==> src/rtl/seg7_scan_ctrl.sv <==
// Multiplexed common-anode 7-segment driver: hex/decimal display, leading-zero blanking,
// per-digit decimal points, 16-level PWM. Optional per-digit blink under SEG7_BLINK_EN.
module seg7_scan_ctrl #(
    parameter int NUM_DIGITS     = 4,
    parameter int REFRESH_CYCLES = 100000,
    parameter int BLINK_CYCLES   = 50000000
) (
    input  logic                    clk,
    input  logic                    rst,
    input  logic [4*NUM_DIGITS-1:0] value,
    input  logic                    load,
    input  logic                    mode,
    input  logic                    blank_lz,
    input  logic [NUM_DIGITS-1:0]   dp_in,
    input  logic [3:0]              brightness,
`ifdef SEG7_BLINK_EN
    input  logic [NUM_DIGITS-1:0]   blink,
`endif
    output logic [6:0]              seg,
    output logic                    dp,
    output logic [NUM_DIGITS-1:0]   an,
    output logic                    busy
);
    // state    | meaning
    // ST_IDLE  | waiting for a load (live or pending)
    // ST_SHIFT | double-dabble add-3-then-shift iterations
    // ST_DONE  | write BCD result, chain a pending decimal request
    localparam int W      = 4 * NUM_DIGITS;
    localparam int IDX_W  = (NUM_DIGITS > 1) ? $clog2(NUM_DIGITS) : 1;
    localparam int TMR_W  = $clog2(REFRESH_CYCLES);
    localparam int ITER_W = $clog2(W);

    localparam logic [IDX_W-1:0]  LAST_IDX  = IDX_W'(NUM_DIGITS - 1);
    localparam logic [TMR_W-1:0]  TMR_LAST  = TMR_W'(REFRESH_CYCLES - 1);
    localparam logic [ITER_W-1:0] ITER_LAST = ITER_W'(W - 1);
    localparam logic [W-1:0]      MAX_DEC   = W'(10**NUM_DIGITS - 1);

    localparam logic [1:0] ST_IDLE  = 2'd0;
    localparam logic [1:0] ST_SHIFT = 2'd1;
    localparam logic [1:0] ST_DONE  = 2'd2;

    if (NUM_DIGITS < 1 || NUM_DIGITS > 8 || REFRESH_CYCLES < 16 || BLINK_CYCLES < 1) begin : g_bad_params
        $error("seg7_scan_ctrl: parameter out of range");
    end

    logic [1:0]        state;
    logic [W-1:0]      disp_reg;
    logic              ovf;
    logic              blank_q;
    logic [W-1:0]      bin_sr;
    logic [W-1:0]      bcd_sr;
    logic [W-1:0]      bcd_adj;
    logic [ITER_W-1:0] iter_cnt;
    logic              conv_blank;
    logic              pend_valid;
    logic [W-1:0]      pend_value;
    logic              pend_mode;
    logic              pend_blank;

    logic              req_valid;
    logic              req_conv;
    logic [W-1:0]      req_value;
    logic              req_mode;
    logic              req_blank;

    // A live load always supersedes an older pending request.
    always_comb begin
        req_value = pend_value;
        req_mode  = pend_mode;
        req_blank = pend_blank;
        if (load) begin
            req_value = value;
            req_mode  = mode;
            req_blank = blank_lz;
        end
    end

    assign req_valid = load | pend_valid;
    assign req_conv  = req_valid & req_mode & (req_value <= MAX_DEC);

    always_comb begin
        bcd_adj = bcd_sr;
        for (int i = 0; i < NUM_DIGITS; i++)
            if (bcd_sr[4*i +: 4] >= 4'd5) bcd_adj[4*i +: 4] = bcd_sr[4*i +: 4] + 4'd3;
    end

    always_ff @(posedge clk) begin
        if (rst) begin
            state      <= ST_IDLE;
            busy       <= 1'b0;
            disp_reg   <= '0;
            ovf        <= 1'b0;
            blank_q    <= 1'b0;
            bin_sr     <= '0;
            bcd_sr     <= '0;
            iter_cnt   <= '0;
            conv_blank <= 1'b0;
            pend_valid <= 1'b0;
            pend_value <= '0;
            pend_mode  <= 1'b0;
            pend_blank <= 1'b0;
        end else begin
            case (state)
                ST_IDLE: begin
                    if (req_valid) begin
                        pend_valid <= 1'b0;
                        if (req_conv) begin
                            state      <= ST_SHIFT;
                            busy       <= 1'b1;
                            bin_sr     <= req_value;
                            bcd_sr     <= '0;
                            iter_cnt   <= ITER_LAST;
                            conv_blank <= req_blank;
                        end else if (req_mode) begin
                            ovf <= 1'b1;
                        end else begin
                            disp_reg <= req_value;
                            ovf      <= 1'b0;
                            blank_q  <= req_blank;
                        end
                    end
                end
                ST_SHIFT: begin
                    if (load) begin
                        pend_valid <= 1'b1;
                        pend_value <= value;
                        pend_mode  <= mode;
                        pend_blank <= blank_lz;
                    end
                    bcd_sr <= {bcd_adj[W-2:0], bin_sr[W-1]};
                    bin_sr <= {bin_sr[W-2:0], 1'b0};
                    if (iter_cnt == '0) state <= ST_DONE;
                    else                iter_cnt <= iter_cnt - 1'b1;
                end
                ST_DONE: begin
                    disp_reg <= bcd_sr;
                    ovf      <= 1'b0;
                    blank_q  <= conv_blank;
                    if (req_conv) begin
                        state      <= ST_SHIFT;
                        pend_valid <= 1'b0;
                        bin_sr     <= req_value;
                        bcd_sr     <= '0;
                        iter_cnt   <= ITER_LAST;
                        conv_blank <= req_blank;
                    end else begin
                        // hex or overflowing requests are handled from IDLE next cycle
                        state <= ST_IDLE;
                        busy  <= 1'b0;
                        if (load) begin
                            pend_valid <= 1'b1;
                            pend_value <= value;
                            pend_mode  <= mode;
                            pend_blank <= blank_lz;
                        end
                    end
                end
                default: begin
                    state <= ST_IDLE;
                    busy  <= 1'b0;
                end
            endcase
        end
    end

    logic [TMR_W-1:0] timer;
    logic [IDX_W-1:0] idx;
    logic [3:0]       pwm_cnt;

    always_ff @(posedge clk) begin
        if (rst) begin
            timer   <= '0;
            idx     <= '0;
            pwm_cnt <= 4'd0;
        end else begin
            pwm_cnt <= pwm_cnt + 4'd1;
            if (timer == TMR_LAST) begin
                timer <= '0;
                idx   <= (idx == LAST_IDX) ? '0 : idx + 1'b1;
            end else begin
                timer <= timer + 1'b1;
            end
        end
    end

    logic blink_off;
`ifdef SEG7_BLINK_EN
    localparam int BLK_W = (BLINK_CYCLES > 1) ? $clog2(BLINK_CYCLES) : 1;
    logic [BLK_W-1:0] blink_cnt;
    logic             blink_phase;

    always_ff @(posedge clk) begin
        if (rst) begin
            blink_cnt   <= '0;
            blink_phase <= 1'b0;
        end else if (blink_cnt == BLK_W'(BLINK_CYCLES - 1)) begin
            blink_cnt   <= '0;
            blink_phase <= ~blink_phase;
        end else begin
            blink_cnt <= blink_cnt + 1'b1;
        end
    end

    assign blink_off = blink_phase & blink[idx];
`else
    assign blink_off = 1'b0;
`endif

    function automatic logic [6:0] hex_glyph(input logic [3:0] d);
        case (d)
            4'h0: hex_glyph = 7'h40;  4'h1: hex_glyph = 7'h79;
            4'h2: hex_glyph = 7'h24;  4'h3: hex_glyph = 7'h30;
            4'h4: hex_glyph = 7'h19;  4'h5: hex_glyph = 7'h12;
            4'h6: hex_glyph = 7'h02;  4'h7: hex_glyph = 7'h78;
            4'h8: hex_glyph = 7'h00;  4'h9: hex_glyph = 7'h10;
            4'hA: hex_glyph = 7'h08;  4'hB: hex_glyph = 7'h03;
            4'hC: hex_glyph = 7'h46;  4'hD: hex_glyph = 7'h21;
            4'hE: hex_glyph = 7'h06;  default: hex_glyph = 7'h0E;
        endcase
    endfunction

    logic [IDX_W-1:0]      msd;
    logic [3:0]            nibble;
    logic                  blanked;
    logic [NUM_DIGITS-1:0] an_next;

    always_comb begin
        msd = '0;
        for (int i = 1; i < NUM_DIGITS; i++)
            if (disp_reg[4*i +: 4] != 4'd0) msd = IDX_W'(i);
    end

    assign nibble  = disp_reg[{idx, 2'b00} +: 4];
    assign blanked = blank_q & ~ovf & (idx > msd);

    always_comb begin
        an_next = '1;
        if (!blanked && !blink_off && pwm_cnt <= brightness) an_next[idx] = 1'b0;
    end

    always_ff @(posedge clk) begin
        if (rst) begin
            seg <= 7'h7F;
            dp  <= 1'b1;
            an  <= '1;
        end else begin
            seg <= blanked ? 7'h7F : (ovf ? 7'h3F : hex_glyph(nibble));
            dp  <= blanked | ~dp_in[idx];
            an  <= an_next;
        end
    end
endmodule
==> config.mk <==
export PLATFORM = asap7
export DESIGN_NAME = seg7_scan_ctrl
export DESIGN_NICKNAME = d
export VERILOG_FILES = /design/src/rtl/seg7_scan_ctrl.sv
export SDC_FILE = /design/constraint.sdc
export NUM_CORES = 1
export LEC_CHECK = 0
export CORE_MARGIN = 1
export CORE_UTILIZATION = 35
export CORNER = TC
export DETAILED_ROUTE_END_ITERATION = 10
export DONT_BUFFER_PORTS = 1
export HOLD_SLACK_MARGIN = 6.0
export SYNTH_ARGS = -nofsm -noshare
export SYNTH_HDL_FRONTEND = slang
export SYNTH_SLANG_ARGS = --single-unit
==> constraint.sdc <==
# times in ps, capacitances in fF
create_clock -name clk -period 535 [get_ports clk]
set_clock_uncertainty 15 [all_clocks]
set_input_delay 80.25 -clock clk [delete_from_list [all_inputs] [get_ports clk]]
set_output_delay 80.25 -clock clk [all_outputs]
set_load 1 [all_outputs]
==> results of run 1 <==
worst max-delay path: cells and delay by family (launching register included):
kind | cells | cell delay (ps)
buffers and inverters | 2 | 79
AO/OA/AOI/OAI | 2 | 121
flip-flops | 1 | 54
AND/OR/NAND/NOR | 2 | 98
per-stage QoR:
stage / utilization / instance area, um^2
floorplan: - / 88.18
global placement: 0.3571 / 88.47
detailed placement: 0.3571 / 88.47
CTS: 0.3676 / 91.08
global route: 0.3676 / 91.08
finish: 0.3676 / 91.08
metal layers:
layer	routed length, um	part of all wire	vias up	track usage
M1	-	-	2359	-
M4	126	0.074	28	0.02118
M6	0	0	0	0
M5	34	0.020	0	0.01334
M7	0	0	-	0
M3	850	0.50	250	0.1326
M2	694	0.41	3251	0.1497
cells by family after synthesis:
logic type,synth area share
DFF,0.3704
and+or+nand+nor,0.2851
adders and majority gates,0.007440
AOI/OAI and AO/OA,0.2331
xor gates and xnor gates,0.03108
buffers and inverters,0.07292
what timing repair did:
item | CTS | global route
setup buffers | 0 | 0
hold buffers | 1 | 0
resized for setup | 0 | 0
endpoints found under the hold margin | 34 | 0
final timing paths:
check	cells past startpoint	slack, ps	endpoint
worst max-delay path	6	157	pend_mode$_SDFFE_PP0P_
worst min-delay path	2	12	disp_reg[8]$_SDFFE_PP0P_
worst max register to register	6	157	pend_mode$_SDFFE_PP0P_
worst min register to register	2	46	bin_sr[4]$_SDFFE_PP0P_
area by class of cell:
cell class	instances	area (um^2)
fill	1143	156.7
multi-input combinational	478	49.09
sequential	112	32.66
tap	116	3.383
inverter	58	2.552
clock buffer	11	1.793
timing repair buffer	10	0.8602
clock inverter	3	0.7436
power by group:
group / internal [mW] / total (mW) / switching, mW / leakage, nW
sequential: 0.264 / 0.273 / 0.00836 / 24.7
clock: 0.0718 / 0.157 / 0.0850 / 2.92
combinational: 0.0397 / 0.0850 / 0.0453 / 54.3
total: 0.376 / 0.515 / 0.139 / 82.0
cell usage in the layout, fill, tap and decap left out, types with 22 or more instances in the layout:
cell and instances:
INVx1 57, OA21x2 22, AND3x1 47, OR3x1 38
AO21x1 54, AND2x2 36, OR2x2 24, OAI21x1 23
NAND2x1 65, NOR2x1 22, OA211x2 24, AND4x1 22
DFFHQNx1 112
==> reports/results.ini, run 1 <==
[outcome]
status=complete, no violations

[route]
drtPass1Iterations=4
drc=0
avgRoutedWirePerCell_um=2.164
vias=5888
wirelength_um=1705
vias_per_cell=7.472
antenna_left=0
drt_iter0_markers=163

[timing]
final_min_period_over_clock_period=0.7071
fin_setup_tns_ps=0
setup_violations=0
finalHoldViolations=0
rsz0062_at_grt=false
holdWs_ps=12.18
final-max-slew-violation-count=0
max_slew_margin=0.3349
worst_pin_slew_ps=212.8
setup_slack_ps=156.7
period_minus_slack_ps=378.3
fmax_mhz=2643

[final_layout]
area_growth_pct=3.290
largest_register_ffs=17
final_cells=788
drive_gt1_frac=0.2336
n_antenna_cell=0
layout.nets=698
regMostFlops=timer

[min_path]
hp-start=rst
hold_class=in -> reg

[floorplan]
die_x_um=17.87
dieArea_um2=319.4
initial_core_util=0.3559
placementRows=58
design.core.area_um2=247.8
dieHeight_um=17.87
num_io_pins=42

[setup_path]
end_kind=register
critical_path.slowest_cell=AO31x2
crit_type=reg -> reg
crit_start=state[1]$_SDFFE_PP0P_
slowest_delay_ps=70
critPathMaxFanout=22
path_cells=BUFx3, INVx1, NAND2x1, AO31x2, NAND2x2, OA211x2
crit_arrival_ps=430
cp-start-kind=register
required_ps=587
r2r_start=state[1]$_SDFFE_PP0P_

[placed_design]
place_hpwl_um=1193
routabilityCongestion=0.5644
post-place-ws_ps=157.0
numPortBuffers=0
placed_cells=773

[yosys]
yosys-top-cells-count=DFFHQNx1 (112), NAND2x1 (65), INVx1 (57)
ys_ff_latch=112
synth_top_area_frac=0.3704
yosys.area.top_type=DFFHQNx1
yosysSeqAreaShare=0.3704
yosysMostFrequentCell=DFFHQNx1
syn_avg_cell_area_um2=0.1265
ys_warn_count=1
netlist_area_um2=88.18
synthesis.nets=726
syn_inst=697
synth_cell_types=35
async_reset_ff_frac=0
synthTopCellsByArea=DFFHQNx1 (37%), NAND2x1 (6.4%), AO21x1 (5.4%)
synth_top_flop_cell=DFFHQNx1

[global_routing]
grt_pass1_vias=5425
grt_max_degree=39
grt_pass1_wl_um=2718
overflow=0
track_usage=0.06512

[cts]
clkTransAtPathRegs_ps=32
cts_max_level=3
clk_path_buf_depth=2
clockRootBuffer=BUFx4
numCtsBuffers=9
cts_tree=done
clock_latency_ps=69
clock-sinks=112

[pwr]
power.density_nw_per_um2=5650
p_leak_nw=81.99
p_total_uw=514.6
max-vdd-ir-drop_mv=2.297

[job]
drv_cap=0

(Power assumes the default switching activity.)
==> run 2: changes to the inputs <==
--- a/config.mk
+++ b/config.mk
@@ -5,6 +5,7 @@
 export SDC_FILE = /design/constraint.sdc
 export NUM_CORES = 1
 export LEC_CHECK = 0
+export ABC_AREA = 1
 export CORE_MARGIN = 1
 export CORE_UTILIZATION = 35
 export CORNER = TC
==> constraint.sdc (replaced) <==
# times in ps, capacitances in fF
create_clock -name clk -period 340 [get_ports clk]
set_clock_uncertainty 15 [all_clocks]
set_input_delay 51 -clock clk [delete_from_list [all_inputs] [get_ports clk]]
set_output_delay 51 -clock clk [all_outputs]
set_load 1 [all_outputs]
==> reports/results.ini, run 2 <==
[setup_path]
cp_common_cell=AOI21x1
cp-start-kind=register
slowest_delay_ps=66
critical_path.slowest_cell=DFFHQNx1
path_cells=NOR2x1, AO21x1, NOR2x1, INVx1, AOI21x1, OAI21x1, AOI21x1, BUFx6f, OAI21x1, AOI21x1, BUFx2
required_ps=384
end_kind=register
crit_arrival_ps=370
crit_type=reg -> reg
ff2ff_path_depth=11
critPathMaxFanout=18

[timing]
setup_violations=0
fmax_mhz=3062
final-max-slew-violation-count=0
fin_setup_tns_ps=0
final_min_period_over_clock_period=0.9605
max_slew_margin=0.6259
finalHoldViolations=0
rsz0062_at_grt=false
period_minus_slack_ps=326.6
holdWs_ps=6.150
worst_pin_slew_ps=119.7

[floorplan]
dieHeight_um=18.43
die_x_um=18.43
num_io_pins=42
placementRows=60
dieArea_um2=339.8
initial_core_util=0.3566
design.core.area_um2=265.1

[route]
routed-wl-m3_um=803
avgRoutedWirePerCell_um=1.795
antenna_left=0
wl_m4_um=94
m2Wirelength_um=769
drc=0
wirelength_um=1693
vias_per_cell=6.604
drt_iter0_markers=155
vias=6228
drtPass1Iterations=5

[pwr]
max-vdd-ir-drop_mv=3.651
power.density_nw_per_um2=7626
p_leak_nw=87.58

[final_layout]
area_growth_pct=7.867
drive_gt1_frac=0.1531
layout.nets=848
mostFrequentLayoutCells=INVx1 (118), DFFHQNx1 (111), AOI21x1 (90)
largest_register_ffs=17
final_area_um2=102.0
final_cells=943
final_core_util=0.3847
n_antenna_cell=0
final_common_cell=INVx1
regMostFlops=timer

[global_routing]
grt_max_degree=47
grt_pass1_wl_um=2758
m4_usage=0.01711
gr-usage-m3=0.1168
overflow=0
grt_pass1_vias=5681
grt_use_m2=0.1549
grt_busiest_layer=M2
track_usage=0.06147

[yosys]
yosys.area.top_type=DFFHQNx1
synthesis.nets=816
yosys-top-cells-count=INVx1 (120), DFFHQNx1 (112), AOI21x1 (90)
netlist_area_um2=94.52
synth_top_area_frac=0.3455
async_reset_ff_frac=0
ys_ff_latch=112
ys_warn_count=1
yosysSeqAreaShare=0.3455
synth_top_flop_cell=DFFHQNx1
syn_avg_cell_area_um2=0.1201
synthTopCellsByArea=DFFHQNx1 (35%), AOI21x1 (11%), OAI21x1 (8.6%)
yosysMostFrequentCell=INVx1
synth_cell_types=28
syn_inst=787

[cts]
clk_path_buf_depth=2
cts_tree=done
cts_max_level=3
cts_setup_buffers=0
clkTransAtPathRegs_ps=37
numCtsBuffers=9
clock-sinks=112
clock_latency_ps=71
clockRootBuffer=BUFx4

[placed_design]
routabilityCongestion=0.5360
place_area_um2=97.13
numPortBuffers=0
placed_cells=893
place_hpwl_um=1215

[min_path]
worst_hold_path.num_cells=4
hold_class=in -> reg

[job]
drv_cap=0

[outcome]
status=complete, no violations

run 2: cell count changes after synthesis, sizes merged, moves of 32 or more:
| cell | before | now |
|---|---|---|
| AOI21 | 19 | 90 |
| NOR2 | 23 | 55 |
| OAI21 | 23 | 70 |
| INV | 58 | 123 |
run 2: power by group:
group | internal (mW) | leakage (nW) | switching (mW)
clock | 0.0722 | 2.14 | 0.143
combinational | 0.0513 | 60.7 | 0.0869
sequential | 0.412 | 24.8 | 0.0121
run 2: layer usage:
layer / vias up / share of wire
M1: 2639 / -
M2: 3391 / 0.45
M3: 176 / 0.47
M4: 22 / 0.056
M5: 0 / 0.015
M6: 0 / 0
M7: - / 0
run 2: through the flow:
step           worst slack (ps)  power, mW
2_1_floorplan             6.975     0.5616
3_3_place_gp              16.24     0.5663
3_5_place_dp              14.64     0.5666
4_1_cts                   7.356     0.7834
5_1_grt                   3.882     0.8020
6_report                  13.44     0.7775
run 2: final timing paths:
| kind | startpoint | endpoint | slack, ps |
|---|---|---|---|
| setup reg to reg | pend_value[11]$_SDFFE_PP0P_ | disp_reg[3]$_SDFFE_PP0P_ | 13 |
| hold / removal | load | pend_value[0]$_SDFFE_PP0P_ | 6 |
| hold reg to reg | bin_sr[13]$_SDFFE_PP0P_ | bin_sr[13]$_SDFFE_PP0P_ | 36 |
| setup / recovery | pend_value[11]$_SDFFE_PP0P_ | disp_reg[3]$_SDFFE_PP0P_ | 13 |
run 2: critical path: cells and delay by family (launching register included):
kind / cells / cell delay (ps)
AOI/OAI and AO/OA: 6 / 119
buffers and inverters: 3 / 67
DFF: 1 / 66
and+or+nand+nor: 2 / 40
run 2: cells by family (layout without fill, tap and decap cells):
kind of cell           count (synthesis)  in the layout  synth area share
AND/OR/NAND/NOR                      261            261            0.2613
AO/OA/AOI/OAI                        251            251            0.2951
buffers and inverters                162            198           0.09641
flip-flops                           112            112            0.3455
XOR/XNOR                               1              1          0.001697
run 2: timing repair:
item / CTS / global route
hold buffers: 33 / 2
hold endpoints to repair: 74 / 2
endpoints found under the setup margin: 0 / 2
run 2: cell type report:
class | count | area [um^2]
well taps | 120 | 3.499
multi-input cells | 513 | 52.87
clock buffers | 10 | 1.123
repair buffers | 60 | 5.322
clock inverters | 5 | 1.021
fillers | 1285 | 163.1
flip-flops and latches | 112 | 32.67
inverters | 123 | 5.453
